===== config.mk =====
export PLATFORM = ihp-sg13g2
export DESIGN_NAME = uart_tx_arbiter
export DESIGN_NICKNAME = d
export VERILOG_FILES = /design/src/rtl/uart_tx_arbiter.sv
export SDC_FILE = /design/constraint.sdc
export NUM_CORES = 1
export LEC_CHECK = 0
export ABC_AREA = 1
export ABC_CLOCK_PERIOD_IN_PS = 1550
export BUFFER_PORTS_ARGS = -buffer_cell sg13g2_buf_1
export CAP_MARGIN = 25
export CORE_UTILIZATION = 31
export DETAILED_ROUTE_END_ITERATION = 8
export PLACE_DENSITY = 0.57
export SETUP_SLACK_MARGIN = 0.2
export SLEW_MARGIN = 20
export SYNTH_ARGS = -nofsm -noshare
export SYNTH_HDL_FRONTEND = slang
export SYNTH_SLANG_ARGS = --single-unit

===== constraint.sdc =====
create_clock -name clk -period 1.55 [get_ports clk]
set_input_delay 0.2325 -clock clk [delete_from_list [all_inputs] [get_ports clk]]
set_output_delay 0.2325 -clock clk [all_outputs]
set_load 0.05 [all_outputs]

===== src/rtl/uart_tx_arbiter.sv =====
// Two-requester round-robin arbiter feeding a single UART transmitter.
// Launches one byte at a time, waits for the transmitter to start and finish,
// then enforces an idle gap before the next grant.
module uart_tx_arbiter #(
  parameter int unsigned GAP_CYCLES    = 16,
  parameter int unsigned START_TIMEOUT = 1024
) (
  input  logic       clk,
  input  logic       rst,
  input  logic       req0_valid,
  input  logic [7:0] req0_data,
  input  logic [1:0] req0_cfg,
  output logic       req0_ready,
  input  logic       req1_valid,
  input  logic [7:0] req1_data,
  input  logic [1:0] req1_cfg,
  output logic       req1_ready,
  input  logic       tx_busy,
  output logic       tx_en,
  output logic [7:0] tx_data,
  output logic       tx_two_stop,
  output logic       tx_odd_parity,
  output logic       grant_id,
  output logic       busy,
  input  logic       err_clr,
  output logic       err_timeout
);

  localparam int unsigned GAP_W      = $clog2(GAP_CYCLES) + 1;
  localparam int unsigned START_W    = $clog2(START_TIMEOUT) + 1;
  localparam int unsigned GAP_LAST   = (GAP_CYCLES > 0) ? GAP_CYCLES - 1 : 0;
  localparam int unsigned START_LAST = (START_TIMEOUT > 0) ? START_TIMEOUT - 1 : 0;

  typedef enum logic [2:0] {
    S_IDLE,
    S_LAUNCH,
    S_WAIT_START,
    S_WAIT_DONE,
    S_GAP
  } state_e;

  state_e               state_q, state_d;
  logic [START_W-1:0]   start_cnt_q, start_cnt_d;
  logic [GAP_W-1:0]     gap_cnt_q, gap_cnt_d;
  logic [7:0]           tx_data_q, tx_data_d;
  logic                 two_stop_q, two_stop_d;
  logic                 odd_par_q, odd_par_d;
  logic                 grant_q, grant_d;
  logic                 last_q, last_d;
  logic                 err_q, err_d;
  logic                 pick0, pick1;
  logic                 err_set;

  // Arbitration, next-state and datapath capture
  always_comb begin
    state_d     = state_q;
    start_cnt_d = start_cnt_q;
    gap_cnt_d   = gap_cnt_q;
    tx_data_d   = tx_data_q;
    two_stop_d  = two_stop_q;
    odd_par_d   = odd_par_q;
    grant_d     = grant_q;
    last_d      = last_q;
    err_set     = 1'b0;

    // On a tie the requester that was not granted last wins
    pick1      = req1_valid && (!req0_valid || !last_q);
    pick0      = req0_valid && !pick1;
    req0_ready = (state_q == S_IDLE) && pick0;
    req1_ready = (state_q == S_IDLE) && pick1;

    case (state_q)
      S_IDLE: begin
        if (pick0 || pick1) begin
          tx_data_d  = pick1 ? req1_data : req0_data;
          two_stop_d = pick1 ? req1_cfg[1] : req0_cfg[1];
          odd_par_d  = pick1 ? req1_cfg[0] : req0_cfg[0];
          grant_d    = pick1;
          last_d     = pick1;
          state_d    = S_LAUNCH;
        end
      end
      S_LAUNCH: begin
        start_cnt_d = '0;
        state_d     = S_WAIT_START;
      end
      S_WAIT_START: begin
        if (tx_busy) begin
          state_d = S_WAIT_DONE;
        end else if (start_cnt_q == START_W'(START_LAST)) begin
          err_set = 1'b1;
          state_d = S_IDLE;
        end else begin
          start_cnt_d = start_cnt_q + START_W'(1);
        end
      end
      S_WAIT_DONE: begin
        if (!tx_busy) begin
          gap_cnt_d = '0;
          state_d   = (GAP_CYCLES == 0) ? S_IDLE : S_GAP;
        end
      end
      S_GAP: begin
        if (gap_cnt_q == GAP_W'(GAP_LAST)) begin
          state_d = S_IDLE;
        end else begin
          gap_cnt_d = gap_cnt_q + GAP_W'(1);
        end
      end
      default: state_d = S_IDLE;
    endcase

    // Sticky timeout flag; a new timeout outranks a clear in the same cycle
    if (err_set) begin
      err_d = 1'b1;
    end else if (err_clr) begin
      err_d = 1'b0;
    end else begin
      err_d = err_q;
    end
  end

  // State and datapath registers with synchronous reset
  always_ff @(posedge clk) begin
    if (rst) begin
      state_q     <= S_IDLE;
      start_cnt_q <= '0;
      gap_cnt_q   <= '0;
      tx_data_q   <= '0;
      two_stop_q  <= 1'b0;
      odd_par_q   <= 1'b0;
      grant_q     <= 1'b0;
      last_q      <= 1'b1;
      err_q       <= 1'b0;
    end else begin
      state_q     <= state_d;
      start_cnt_q <= start_cnt_d;
      gap_cnt_q   <= gap_cnt_d;
      tx_data_q   <= tx_data_d;
      two_stop_q  <= two_stop_d;
      odd_par_q   <= odd_par_d;
      grant_q     <= grant_d;
      last_q      <= last_d;
      err_q       <= err_d;
    end
  end

  // Launch strobe is suppressed while reset is held so an abandoned frame never starts
  assign tx_en         = (state_q == S_LAUNCH) && !rst;
  assign busy          = (state_q != S_IDLE);
  assign tx_data       = tx_data_q;
  assign tx_two_stop   = two_stop_q;
  assign tx_odd_parity = odd_par_q;
  assign grant_id      = grant_q;
  assign err_timeout   = err_q;

endmodule

==> flow_summary.json <==
{
  "dieArea_um2": 18700,
  "synth_top_area_share_pct": 49.0,
  "synth-main-ff-cell": "dfrbpq_1",
  "synthTopCellsByCount": "36 x a21oi_1, 32 x dfrbpq_1, 32 x nand2_1, 27 x inv_1, 25 x nor2_1",
  "grtUsageTotal_pct": 4.49,
  "hpwlAfterDp_um": 4530,
  "row_count": 26,
  "ir_drop_mv": 4.40,
  "pwr-share-comb_pct": 32.8,
  "fin_crit_sh_pct": 84.3,
  "antenna_found_initial": 0,
  "io_pins": 42,
  "holdCritStartpoint": "err_clr",
  "swShare_pct": 32.5,
  "tritoncts": "done",
  "p_sw_uw": 907,
  "status": "completed",
  "slowest_delay_ns": 0.20,
  "finalNetCount": 353,
  "drive_above_1_share_pct": 8.31,
  "pwr-share-clk_pct": 14.2,
  "ys_ff_latch": 32,
  "cp-startpoint": "gap_cnt_q[0]",
  "grt_pass1_wl_um": 9090,
  "htreeDepth": 3,
  "fmax_ghz": 0.766,
  "instances_no_fill": 325,
  "crit_path_top_delay_cell": "dfrbpq_1",
  "finalHoldViolations": 0,
  "globalplace.congestion": 0.578,
  "clk_pin_slew_ns": 0.04,
  "clk_latency_ns": 0.22,
  "p_leak_uw": 0.377,
  "overflow": 0,
  "worstPathArrival_ns": 1.41,
  "num-fill-cells": 684,
  "syn_inst": 230,
  "setup_viol": 0,
  "rsz0062_at_grt": "true",
  "dp_slack_ns": 0.0995,
  "cts-root-buf": "buf_4",
  "ff_latch_area_um2": 1570,
  "grt_max_degree": 9,
  "clkSinkCount": 32,
  "syn_to_final_growth_pct": 23.9,
  "cp_common_cell": "nand2_1",
  "yosysTopAreaCell": "dfrbpq_1",
  "seq_power_share_pct": 53.0,
  "vias": 1614,
  "critPathLaunchType": "flip-flop",
  "diodes": 0,
  "worstMarginPinSlew_ns": 0.242,
  "worstPathCellList": "nand2_1, nor2b_2, nand2_1, o21ai_1, buf_1, nand3_1, a21oi_1, nand3_1, nand2_1, nor2_1",
  "worstPathRequired_ns": 1.66,
  "tns_ns": 0,
  "critPathMaxFanout": 3,
  "hp-class": "input port to flip-flop",
  "firstDrtPassIters": 3,
  "p_int_uw": 1890,
  "avgRoutedWirePerCell_um": 17.8,
  "antenna_left": 0,
  "ys_types": 20,
  "start_util_pct": 32.1,
  "r2r_start": "gap_cnt_q[0]",
  "drv_cap": 0,
  "postCtsHoldBufs": 0,
  "synth_area_um2": 3200,
  "drt-total-wl_um": 5790,
  "synth.area.top_cells": "dfrbpq_1 49%, a21oi_1 10%, nand2_1 7.3%, nor2_1 5.7%, nand3_1 4.8%",
  "clock_skew_ns": 0.00285,
  "core_area_um2": 9950,
  "viasPerCell": 4.97,
  "powerDensity_nw_per_um2": 706,
  "post-route-min-period_ns": 1.31,
  "die-width_um": 137,
  "synth_warnings": 1,
  "place_inst": 307,
  "cts_made_buffers": 9,
  "yosysMostFrequentCell": "a21oi_1",
  "syn_avg_cell_area_um2": 13.9,
  "drv_slew": 0,
  "grt_pass1_vias": 1677,
  "crit_type": "flip-flop to flip-flop",
  "io_buffers": 41,
  "drv_fanout": 0,
  "end_kind": "flip-flop",
  "ys_seq_area_share_pct": 49.0,
  "tap-cell-count": 0,
  "cts_buffer_depth": 2,
  "max_slew_margin_pct": 90.4,
  "multi_input_area_um2": 1400,
  "setup_slack_ns": 0.244,
  "fp.dieH_um": 137,
  "drc_errors": 0,
  "initialDrtViolationCount": 45
}
-- power groups by stage --
stage | sequential, µW | combinational, µW | clock (µW)
6_report | 1480 | 916 | 397
5_1_grt | 1500 | 1010 | 452
4_1_cts | 1480 | 908 | 413
3_5_place_dp | 1490 | 898 | 0
3_3_place_gp | 1490 | 897 | 0
2_1_floorplan | 1630 | 541 | 0
-- flip-flops by register name, indices dropped and copies added (netlist names) --
signal,cells
tx_data,8
tx_odd_parity,1
tx_two_stop,1
grant_id,1
start_cnt_q,11
state_q,3
gap_cnt_q,5
err_timeout,1
last_q,1
-- path summary, 6_finish.rpt --
kind | endpoint | slack [ns] | cells after the start
min | err_timeout | 0.22 | 3
min reg2reg | gap_cnt_q[4] | 0.28 | 1
max | state_q[0] | 0.24 | 10
max reg2reg | state_q[0] | 0.24 | 10
-- area by class of cell --
class / instances / share of cell area [%]
Sequential cell: 32 / 39.7
Multi-Input combinational cell: 161 / 35.3
Timing Repair Buffer: 64 / 12.2
Tie cell: 32 / 5.86
Inverter: 27 / 3.75
Clock buffer: 9 / 3.30
-- timing repair --
action,in CTS,in global routing
pin swaps,2,6
cloned,0,0
gates resized for setup,1,8
setup endpoints to repair,12,23
setup buffers,4,5
-- placed cells by master (no fill, tap or decap), types with 10 or more instances in the layout --
master	Yosys	layout
nor2_1	25	25
nand2_1	32	32
buf_4	0	10
tiehi	1	32
nand3_1	17	17
buf_1	7	57
nor2b_1	15	14
nor3_1	10	10
o21ai_1	13	13
dfrbpq_1	32	30
a21oi_1	36	36
inv_1	27	26
-- through the flow --
| step | utilization (%) | hold slack (ns) | cell area (µm²) | power (µW) |
|---|---|---|---|---|
| after global routing | 39.8 | 0.190 | 3960 | 2970 |
| after CTS | 39.3 | 0.210 | 3910 | 2800 |
| after global placement | 37.7 | 0.268 | 3750 | 2390 |
| after detailed placement | 37.7 | 0.269 | 3750 | 2390 |
| after floorplan | - | 0.258 | 3420 | 2170 |
| final | 39.8 | 0.216 | 3960 | 2800 |
-- routing by layer --
layer | global-route usage (%) | up-vias | wire (µm)
Metal4 | 0 | 0 | 32
Metal5 | 0 | - | 0
Metal3 | 7.90 | 10 | 2760
Metal2 | 10.3 | 667 | 3000
Metal1 | - | 937 | -
-- critical path, delay by kind of cell, from the launching register on --
kind                   cells  cell delay, ns
AND/OR/NAND/NOR            7            0.56
AO/OA/AOI/OAI              2            0.30
flip-flops                 1            0.20
buffers and inverters      1            0.14
-- logic make-up (layout without fill, tap and decap cells) --
logic type	count (synthesis)	count (layout)	synth area share, %
AOI/OAI and AO/OA	49	49	13.9
other	1	32	0.227
DFF	32	32	49.0
and+or+nand+nor	112	112	29.7
buffers and inverters	36	100	7.20
No activity file was read; power rests on OpenSTA's default activity.
